### config.mk
export PLATFORM = asap7
export DESIGN_NAME = enemy_control_flat
export DESIGN_NICKNAME = d
export VERILOG_FILES = /design/src/rtl/enemy_ctrl_pkg.sv /design/src/rtl/enemy_control_if.sv /design/src/rtl/frame_divider.sv /design/src/rtl/enemy_control.sv /design/src/flat_wrapper.sv
export SDC_FILE = /design/constraint.sdc
export NUM_CORES = 1
export LEC_CHECK = 0
export BUFFER_PORTS_ARGS = -buffer_cell BUFx2_ASAP7_75t_R
export CAP_MARGIN = 20
export CORE_ASPECT_RATIO = 0.6
export CORE_MARGIN = 2
export CORE_UTILIZATION = 41
export CORNER = WC
export DETAILED_ROUTE_END_ITERATION = 16
export GPL_TIMING_DRIVEN = 0
export PLACE_DENSITY = 0.63
export SYNTH_ARGS = -nofsm -noshare
export SYNTH_HDL_FRONTEND = slang
export SYNTH_SLANG_ARGS = --single-unit
export TNS_END_PERCENT = 5
### constraint.sdc
# times in ps, capacitances in fF
create_clock -name clock -period 920 [get_ports clock]
set_clock_uncertainty 20 [all_clocks]
set_input_delay 46 -clock clock [delete_from_list [all_inputs] [get_ports clock]]
set_output_delay 46 -clock clock [all_outputs]
set_load 1 [all_outputs]
### src/rtl/enemy_ctrl_pkg.sv
// enemy_ctrl_pkg: shared state encoding and default timing constants for frame sequencers
package enemy_ctrl_pkg;
  typedef enum logic [2:0] {INIT, IDLE, GEN_MOVE, APPLY_MOVE, REQ, DRAW, DONE} state_t;
  localparam int DEF_MOVE_DIV = 4;
  localparam int DEF_INIT_CYCLES = 16;
  localparam int DEF_DRAW_TIMEOUT = 4096;
endpackage

### src/rtl/enemy_control_if.sv
// enemy_control_if: frame-tick/draw/VGA handshake bundle; master = sequencer, slave = enemies/arbiter side
interface enemy_control_if;
  logic enable, frame_tick, draw_done, vga_grant;
  logic init, idle, gen_move, apply_move, draw, vga_req, frame_done, overrun, timeout;
  modport master(
    input enable, frame_tick, draw_done, vga_grant,
    output init, idle, gen_move, apply_move, draw, vga_req, frame_done, overrun, timeout
  );
  modport slave(
    output enable, frame_tick, draw_done, vga_grant,
    input init, idle, gen_move, apply_move, draw, vga_req, frame_done, overrun, timeout
  );
endinterface

### src/rtl/frame_divider.sv
// frame_divider: modulo-MOVE_DIV frame counter (clock, reset, en advances, wrap flags the last count)
module frame_divider #(
  parameter int MOVE_DIV = 4
) (
  input  logic clock,
  input  logic reset,
  input  logic en,
  output logic wrap
);
  localparam int W = MOVE_DIV > 1 ? $clog2(MOVE_DIV) : 1;
  logic [W-1:0] cnt;
  assign wrap = cnt == W'(MOVE_DIV - 1);
  always_ff @(posedge clock or posedge reset)
    if (reset) cnt <= '0;
    else if (en) cnt <= wrap ? '0 : cnt + 1'b1;
endmodule

### src/rtl/enemy_control.sv
// enemy_control: per-frame enemy phase sequencer (clock, reset, bus: enemy_control_if.master strobes/handshakes)
module enemy_control
  import enemy_ctrl_pkg::*;
#(
  parameter int MOVE_DIV = DEF_MOVE_DIV,
  parameter int INIT_CYCLES = DEF_INIT_CYCLES,
  parameter int DRAW_TIMEOUT = DEF_DRAW_TIMEOUT
) (
  input logic clock,
  input logic reset,
  enemy_control_if.master bus
);
  localparam int IW = $clog2(INIT_CYCLES + 1);
  localparam int DW = $clog2(DRAW_TIMEOUT);
  state_t state, nxt;
  logic [IW-1:0] init_cnt;
  logic [DW-1:0] draw_cnt;
  logic pending, wrap, start, tmo_hit;
  assign start = (bus.frame_tick | pending) & bus.enable;
  assign tmo_hit = (draw_cnt == DW'(DRAW_TIMEOUT - 1)) & ~bus.draw_done;
  frame_divider #(.MOVE_DIV(MOVE_DIV)) u_div (
    .clock(clock),
    .reset(reset),
    .en(state == IDLE && start),
    .wrap(wrap)
  );
  always_comb begin
    nxt = state;
    unique case (state)
      INIT:       nxt = init_cnt == IW'(INIT_CYCLES - 1) ? IDLE : INIT;
      IDLE:       nxt = !start ? IDLE : wrap ? GEN_MOVE : REQ;
      GEN_MOVE:   nxt = APPLY_MOVE;
      APPLY_MOVE: nxt = REQ;
      REQ:        nxt = bus.vga_grant ? DRAW : REQ;
      DRAW:       nxt = bus.draw_done || tmo_hit ? DONE : DRAW;
      DONE:       nxt = IDLE;
      default:    nxt = INIT;
    endcase
  end
  always_ff @(posedge clock or posedge reset)
    if (reset) begin
      state <= INIT;
      init_cnt <= '0;
      draw_cnt <= '0;
      pending <= 1'b0;
      bus.init <= 1'b1;
      bus.idle <= 1'b0;
      bus.gen_move <= 1'b0;
      bus.apply_move <= 1'b0;
      bus.draw <= 1'b0;
      bus.vga_req <= 1'b0;
      bus.frame_done <= 1'b0;
      bus.overrun <= 1'b0;
      bus.timeout <= 1'b0;
    end else begin
      state <= nxt;
      init_cnt <= state == INIT ? init_cnt + 1'b1 : '0;
      draw_cnt <= state == DRAW ? draw_cnt + 1'b1 : '0;
      pending <= state == IDLE ? pending & ~start : pending | bus.frame_tick;
      bus.overrun <= state != IDLE && bus.frame_tick && pending;
      bus.timeout <= bus.timeout | (state == DRAW && tmo_hit);
      bus.init <= nxt == INIT;
      bus.idle <= nxt == IDLE;
      bus.gen_move <= nxt == GEN_MOVE;
      bus.apply_move <= nxt == APPLY_MOVE;
      bus.draw <= nxt == DRAW;
      bus.vga_req <= nxt == REQ || nxt == DRAW;
      bus.frame_done <= nxt == DONE;
    end
endmodule
### src/flat_wrapper.sv
// flat-port wrapper written by rule: the top's interface ports become plain ports
module enemy_control_flat import enemy_ctrl_pkg::*;
#(
  parameter int MOVE_DIV = DEF_MOVE_DIV,
  parameter int INIT_CYCLES = DEF_INIT_CYCLES,
  parameter int DRAW_TIMEOUT = DEF_DRAW_TIMEOUT
)
  (clock, reset, bus_enable, bus_frame_tick, bus_draw_done, bus_vga_grant, bus_init, bus_idle, bus_gen_move, bus_apply_move, bus_draw, bus_vga_req, bus_frame_done, bus_overrun, bus_timeout);
  enemy_control_if bus_i ();
  input logic clock;
  input logic reset;
  input wire logic [$bits(bus_i.enable)-1:0] bus_enable;
  input wire logic [$bits(bus_i.frame_tick)-1:0] bus_frame_tick;
  input wire logic [$bits(bus_i.draw_done)-1:0] bus_draw_done;
  input wire logic [$bits(bus_i.vga_grant)-1:0] bus_vga_grant;
  output wire logic [$bits(bus_i.init)-1:0] bus_init;
  output wire logic [$bits(bus_i.idle)-1:0] bus_idle;
  output wire logic [$bits(bus_i.gen_move)-1:0] bus_gen_move;
  output wire logic [$bits(bus_i.apply_move)-1:0] bus_apply_move;
  output wire logic [$bits(bus_i.draw)-1:0] bus_draw;
  output wire logic [$bits(bus_i.vga_req)-1:0] bus_vga_req;
  output wire logic [$bits(bus_i.frame_done)-1:0] bus_frame_done;
  output wire logic [$bits(bus_i.overrun)-1:0] bus_overrun;
  output wire logic [$bits(bus_i.timeout)-1:0] bus_timeout;
  assign bus_i.enable = bus_enable;
  assign bus_i.frame_tick = bus_frame_tick;
  assign bus_i.draw_done = bus_draw_done;
  assign bus_i.vga_grant = bus_vga_grant;
  assign bus_init = bus_i.init;
  assign bus_idle = bus_i.idle;
  assign bus_gen_move = bus_i.gen_move;
  assign bus_apply_move = bus_i.apply_move;
  assign bus_draw = bus_i.draw;
  assign bus_vga_req = bus_i.vga_req;
  assign bus_frame_done = bus_i.frame_done;
  assign bus_overrun = bus_i.overrun;
  assign bus_timeout = bus_i.timeout;
  enemy_control #(.MOVE_DIV(MOVE_DIV), .INIT_CYCLES(INIT_CYCLES), .DRAW_TIMEOUT(DRAW_TIMEOUT)) u_core (.clock(clock), .reset(reset), .bus(bus_i));
endmodule
[After elaboration in Yosys (flattened, before gate mapping)]
Index checks and enable logic that the tools add are counted.
Operators by class
  $add $sub $neg: 3
  equality and inequality tests: 16
  mux-type cells: 10
  bitwise operators: 7
  reductions and logical operators: 8
Operators by type and width (number)
  case mux 3 bit (7 select lines): 1
  == test 3 bit, second input constant: 6
  adder 12 x 1 -> 12 bit, second input constant: 1
  == test 12 bit, second input constant: 1
  == test 3 x 2 -> 1 bit, second input constant: 4
  2-to-1 mux 12 bit: 1
  == test 3 x 1 -> 1 bit, second input constant: 2
  zero test 3 bit: 2
  2-to-1 mux 3 bit: 2
  adder 5 x 1 -> 5 bit, second input constant: 1
  == test 5 x 4 -> 1 bit, second input constant: 1
  2-to-1 mux 5 bit: 1
  logical AND 1 bit: 4
  2-to-1 mux 2 bit: 2
  AND 1 bit: 3
  2-to-1 mux 1 bit: 3
  inequality test 3 x 1 -> 1 bit, second input constant: 1
  adder 2 x 1 -> 2 bit, second input constant: 1
  == test 2 bit, second input constant: 1
  logical OR 1 bit: 2
  inverter 1 bit: 2
  OR 1 bit: 2
Storage, ports and cells
  register bits: 32
  output and inout port bits: 9
  word-level logic and storage cells: 58

[Logic depth before layout (Yosys ltp)]
Gate-level depths: netlist of the first run.
  word-level depth: 7
  mapped depth: 6

[Modules after synthesis]
A second synthesis of the first run with hierarchy kept.
Second synthesis, totals
  cell total of the unflattened synthesis: 143
  area total of the unflattened synthesis: 21.914 um^2
By module, submodules not included
  enemy_control: times used 1, cells each 134, area an instance 20.441 um^2, sequential area each 11.372 um^2
  frame_divider: times used 1, cells each 9, area an instance 1.473 um^2, sequential area each 0.758 um^2

[Least setup slack after synthesis of the first run]
OpenSTA, ideal clock, no wires.
  kind: reg-to-reg
  from: register u_core.draw_cnt[0]
  to: register u_core.bus.init (netlist name)
  data arrival time: 440.1 ps
  required time: 864.7 ps
  path slack: 424.6 ps
  stages on the path, launching flop included: 6
  path buffers: 0
  cells stage by stage: DFFASRHQNx1 > OR5x2 > OR5x2 > OR2x2 > AOI221x1 > AND3x2
Between the ends
  word-level cells in the longest chain between the ends: 6
RTL lines
  start, declared: line enemy_control.sv:17  | logic [DW-1:0] draw_cnt;
  start signal, assigned: line enemy_control.sv:58  | draw_cnt <= state == DRAW ? draw_cnt + 1'b1 : '0;
  == test 12 bit: line enemy_control.sv:20  | assign tmo_hit = (draw_cnt == DW'(DRAW_TIMEOUT - 1)) & ~bus.draw_done;
  AND 1 bit: line enemy_control.sv:20
  logical OR 1 bit: line enemy_control.sv:35  | DRAW: nxt = bus.draw_done || tmo_hit ? DONE : DRAW;
  2-to-1 mux 2 bit: line enemy_control.sv:35
  case mux 3 bit (7 select lines): line enemy_control.sv:29  | unique case (state)
  zero test 3 bit: line enemy_control.sv:62  | bus.init <= nxt == INIT;
No other way between the ends.
A chain may end at the register's enable or synchronous reset.

[Worst setup path after layout of the first run]
  from: register u_core.draw_cnt[0]
  to: register u_core.bus.init (netlist name)
Between the ends
  word-level cells in the longest chain between the ends: 6
RTL lines (line)
  == test 12 bit: enemy_control.sv:20
  AND 1 bit: enemy_control.sv:20
  logical OR 1 bit: enemy_control.sv:35
  2-to-1 mux 2 bit: enemy_control.sv:35
  case mux 3 bit (7 select lines): enemy_control.sv:29
  zero test 3 bit: enemy_control.sv:62
No other way between the ends.

==> results.cfg, run 1 <==
[run_status]
status = complete, no violations

[synth]
ys_ff_latch = 32
ys_warn_count = 1
synthSimpleGateAreaFrac_pct = 26.7
synth_comb_area_leader = simple AND/OR/NAND/NOR gates
synthTopCellsByArea = DFFASRHQNx1, AND3x1, AND2x2, NAND2x1, OR3x1
netlist-cell-type-count = 25
synthCells = 134
ys_seq_area_share_pct = 57.1
yosysTopAreaCell = DFFASRHQNx1
synth_fa_ha_area_share_pct = 0
netlist_top_cells_count = DFFASRHQNx1, AND3x1, INVx1
synth_top_area_share_pct = 57.1
synth_compound_area_share_pct = 7.21
synth-xor-area-share_pct = 3.78
async_flop_share_pct = 100
synth-main-ff-cell = DFFASRHQNx1
avgSynthCellArea_um2 = 0.158
synth.most_common_cell = DFFASRHQNx1
synth_area_um2 = 21.2

[clock_tree]
numCtsBuffers = 5
clockBufferDepth = 2
cts_hold_buf = 4
cts_root_buf = BUFx2
ctsHtreeMaxLevel = 2
ctsResizeCount = 0
clk_pin_slew_worst_paths_ps = 44
cts_tree = done
cts.sinks = 32
cts_post_setup_buffers_inserted = 0
insertion_delay_ps = 74

[timing]
worstMarginPinSlew_ps = 98.4
period_minus_slack_ps = 527
finalMaxSlewViolations = 0
hold_viol = 0
rsz0062_at_grt = false
max_freq_mhz = 1900
fin_tns_setup_ps = 0
timing.final.crit_share_pct = 57.2
setup_viol = 0
fin_ws_ps = 393
slew-limit-headroom_pct = 69.3

[worst_setup_path]
cp-end-kind = register
path_cells = OR5x2 > OR5x2 > OR2x2 > AOI221x1 > AND3x2
cpLargestDelayFamily = simple AND/OR/NAND/NOR gates
cp_data_required_time_ps = 946
crit_type = register to register
worst-path-buf-inv = 0
start_kind = register
crit_top_cell = OR5x2
crit_slowest_cell = DFFASRHQNx1
worstPathMaxFanout = 6
critical_path_arrival_ps = 553
cpPeakStageDelay_ps = 125

[finish]
area_growth_pct = 22.9
nFillCells = 262
seqCellArea_um2 = 12.1
multi_input_area_um2 = 8.00
antennaDiodeCount = 0
drive_gt1_share_pct = 30.7
fin_nets = 198

[route]
drt_iter0_drc = 38
vias_per_cell = 5.74
finalWirelength_um = 330
drcViolationCount = 0
routedWlPerCell_um = 1.42
vias = 1331
firstDrtPassIters = 3
ant_nets = 0

[floorplan]
start_util_pct = 42.6
die_h_um = 9.57
ios = 15
die-area_um2 = 127
fp.dieW_um = 13.3
rows = 20
core_area_um2 = 49.9

[grt]
m3_usage_pct = 5.83
grt_start_max_net_pins = 20
grt_pass1_vias = 1240
grt_overflow = 0
m2_usage_pct = 7.72
grt_pass1_wl_um = 551
top_usage_layer = M2
grt_use_m4_pct = 1.52
grt_usage_pct = 3.37

[job]
drv_cap = 0

[placed_design]
dp_hpwl_um = 263
gp_congestion = 0.528
place_ws_ps = 398
port_buffers = 14

[hold_path]
hold_path.class = primary input to register

[pwr]
finalPower_w = 0.0000911
power_leakage_nw = 236
p_per_area_nw_per_um2 = 3490
ir_drop_mv = 1.07
==> path summary, 6_finish.rpt <==
check,cells after the start,endpoint,start,slack [ps]
max in group asynchronous,5,u_core.init_cnt[1],reset,757
worst max register to register,5,u_core.bus.init,u_core.draw_cnt[0],393
worst max-delay path,5,u_core.bus.init,u_core.draw_cnt[0],393
worst min register to register,1,u_core.bus.timeout,u_core.bus.timeout,59
min in group asynchronous,4,u_core.bus.vga_req,reset,15
worst min-delay path,4,u_core.bus.timeout,bus_draw_done,13
==> metrics by stage <==
stage                     hold slack, ps  area, µm²  util (%)  cells
after floorplan                     27.7       22.6         -    165
after global placement              61.1       24.8      49.7    219
after detailed placement            55.0       25.0      50.2    220
after CTS                           3.86       26.0      52.2    231
after global routing                11.7       26.1      52.3    232
final                               12.8       26.1      52.3    232
==> state kept, by name, summed over array words and instances (netlist names), 2 cells and up <==
signal / count
u_core.draw_cnt: 12
u_core.init_cnt: 5
u_core.state: 3
u_core.u_div.cnt: 2
==> layout by cell type (no fill, tap or decap) <==
cell         synthesis  final
AND3x2               2      2
XOR2x2               4      4
TIEHIx1              1     32
NAND2x1              9      9
AOI221x1             1      1
XNOR2x2              1      1
OA211x2              1      1
OR4x1                3      3
INVx2                1      2
BUFx8                0      2
DFFASRHQNx1         32     32
OR2x4                2      2
OR2x2                2      2
AND3x1              17     17
OR5x2                2      2
OR3x1                9      9
AND2x2               9      9
AOI21x1              1      1
OAI21x1              5      5
BUFx2                4     28
BUFx12               0      1
AO22x1               1      1
NOR2x1               6      6
OA21x2               2      2
AO21x1               2      2
OR4x2                1      1
INVx1               16     15
==> final cells by class <==
class | count | share of cell area (%)
multi-input combinational | 80 | 30.7
sequential | 32 | 46.5
tie | 32 | 5.36
inverter | 17 | 2.96
timing repair buffer | 20 | 6.20
buffer | 4 | 1.12
clock buffer | 7 | 2.74
tap | 40 | 4.47
==> where the power goes <==
group	switching, W	leakage (nW)	internal [W]	total (W)
logic	0.0000155	159	0.0000160	0.0000316
clock network	0.00000973	11.3	0.0000100	0.0000198
registers	0.00000610	65.8	0.0000336	0.0000398
==> cells by family (layout without fill, tap and decap cells) <==
group,count (synthesis),count (layout)
DFF,32,32
and+or+nand+nor,62,62
other,1,32
AOI/OAI and AO/OA,13,13
xor gates and xnor gates,5,5
buffers and inverters,21,48
==> per-layer routing <==
metal | share of wire [%] | routed length (µm)
M4 | 8.5 | 28
M2 | 42 | 139
M6 | 0 | 0
M3 | 45 | 150
M7 | 0 | 0
M5 | 3.3 | 11
==> worst min-delay path, stage by stage <==
cell and delay [ps]:
BUFx2 23, OR4x1 24, OR4x1 27, OAI21x1 15
Note: power is estimated with default switching activity, not from simulation.
==> run 2, diff against run 1 <==
==> constraint.sdc (replaced) <==
# times in ps, capacitances in fF
create_clock -name clock -period 500 [get_ports clock]
set_clock_uncertainty 20 [all_clocks]
set_input_delay 25 -clock clock [delete_from_list [all_inputs] [get_ports clock]]
set_output_delay 25 -clock clock [all_outputs]
set_load 1 [all_outputs]
==> run 2 against run 1 <==
Compared with the run above: die area unchanged; sequential share of layout area fell by 1.5 points; clock power increased by 83%; non-clock buffer count up 12; worst hold slack got worse by 0.35 ps; largest power group unchanged; routed wire length rose by 6.4%; first-iteration DRC count increased by 34%.
==> results.cfg, run 2 (synthesized netlist as in run 1, its figures left out) <==
[clock_tree]
cts_tree = done
cts_root_buf = BUFx2
clk_pin_slew_worst_paths_ps = 44
insertion_delay_ps = 74
ctsResizeCount = 0
ctsHtreeMaxLevel = 2
clockBufferDepth = 2
numCtsBuffers = 5
cts.sinks = 32

[placed_design]
port_buffers = 14
gp_congestion = 0.528
dp_hpwl_um = 263
place_ws_ps = -22.0
dp_cells = 220

[floorplan]
die-area_um2 = 127
ios = 15
fp.dieW_um = 13.3
die_h_um = 9.57
core_area_um2 = 49.9
start_util_pct = 42.6
rows = 20

[finish]
nFillCells = 262
fin_nets = 210
finalNonFillerCells = 244
layout_common_cells = BUFx2, DFFASRHQNx1, TIEHIx1
drive_gt1_share_pct = 34.8
multi_input_area_um2 = 8.00
antennaDiodeCount = 0
mostFrequentLayoutCell = BUFx2
top_regs = u_core.draw_cnt x12, u_core.init_cnt x5, u_core.state x3
largest_reg_flops = 12
postLayoutCoreUtil_pct = 54.1
seqCellArea_um2 = 12.1
area_growth_pct = 27.1
top_register = u_core.draw_cnt

[route]
ant_nets = 0
m3_length_um = 166
finalWirelength_um = 351
m2_length_um = 145
vias = 1392
drcViolationCount = 0
route.m4.wl_um = 30
routedWlPerCell_um = 1.44
vias_per_cell = 5.70
drt_iter0_drc = 51
firstDrtPassIters = 2

[timing]
setup_viol = 0
finalMaxSlewViolations = 0
rsz0062_at_grt = false
fin_ws_ps = 13.7
slew-limit-headroom_pct = 69.0
timing.final.crit_share_pct = 97.3
max_freq_mhz = 2060
fin_hold_ws_ps = 12.4
hold_viol = 0
worstMarginPinSlew_ps = 99.3
period_minus_slack_ps = 486
fin_tns_setup_ps = 0

[worst_setup_path]
cpLargestDelayFamily = simple AND/OR/NAND/NOR gates
reg2reg_slack_ps = 14
critical_path_arrival_ps = 512
worst-path-buf-inv = 0
start_kind = register
cp-end-kind = register
cpPeakStageDelay_ps = 104
crit_type = register to register
crit_slowest_cell = DFFASRHQNx1
r2r_end = u_core.bus.init
crit_top_cell = OR5x2
path_cells = OR5x2 > OR5x2 > OR2x2 > AOI221x1 > AND3x2
reg2reg_depth = 5
worstPathMaxFanout = 4
cp_data_required_time_ps = 526
r2r-start = u_core.draw_cnt[0]

[run_status]
status = complete, no violations

[grt]
grt_pass1_vias = 1333
grt_usage_pct = 3.57
grt_start_max_net_pins = 20
grt_pass1_wl_um = 588
grt_overflow = 0

[pwr]
ir_drop_mv = 1.97
p_per_area_nw_per_um2 = 6320
power_leakage_nw = 251

[hold_path]
min_path_cells = 4
min_from = bus_frame_tick
whs_endpoint = u_core.bus.overrun
hold_path.class = primary input to register

[job]
drv_cap = 0
run 2: changes by cell type in the layout (fill, tap and decap cells not counted), sizes merged:
| cell | before | now |
|---|---|---|
| BUF | 31 | 43 |
run 2: power breakdown:
part | switching (W) | internal (W)
sequential | 0.0000103 | 0.0000618
combinational | 0.0000303 | 0.0000317
clock | 0.0000178 | 0.0000184
run 2: what timing repair did:
item / 4_1_cts / 5_1_grt
hold buffers: 10 / 0
setup endpoints to repair: 2 / 0
endpoints found under the hold margin: 19 / 0
setup buffers: 7 / 0
run 2: worst max path at each step:
| stage | start | to | cells past startpoint |
|---|---|---|---|
| final | u_core.draw_cnt[0] | u_core.bus.init | 5 |
| after global routing | u_core.draw_cnt[0] | u_core.bus.init | 5 |
| after CTS | u_core.draw_cnt[0] | u_core.bus.init | 5 |
| after detailed placement | u_core.draw_cnt[0] | u_core.bus.init | 5 |
| after global placement | u_core.draw_cnt[0] | u_core.bus.init | 5 |
| after floorplan | u_core.draw_cnt[0] | u_core.bus.init | 5 |
run 2: per-stage QoR:
| step | power [W] | instance area [µm²] |
|---|---|---|
| after global placement | 0.000131 | 24.8 |
| after floorplan | 0.000120 | 22.6 |
| final | 0.000171 | 27.0 |
| after CTS | 0.000172 | 27.0 |
| after global routing | 0.000178 | 27.0 |
| after detailed placement | 0.000133 | 25.0 |
run 2: final cells by class:
class | instances | share of cell area, %
Clock buffer | 7 | 2.65
Buffer | 4 | 1.08
Tap cell | 40 | 4.32
Sequential cell | 32 | 45.0
Multi-Input combinational cell | 80 | 29.7
Timing Repair Buffer | 32 | 9.24
Tie cell | 32 | 5.19
Inverter | 17 | 2.86
run 2: per-layer routing:
layer / vias to the layer above / share of wire, % / GRT usage [%]
M5: 0 / 2.6 / 1.36
M2: 767 / 41 / 7.86
M1: 545 / - / -
M3: 67 / 47 / 6.67
M7: - / 0 / 0
M4: 13 / 8.5 / 1.61
M6: 0 / 0 / 0
run 2: worst reg2reg max path: stages, from the launching register on:
cell and delay, ps:
DFFASRHQNx1 104, OR5x2 93, OR5x2 101, OR2x2 46, AOI221x1 41, AND3x2 53
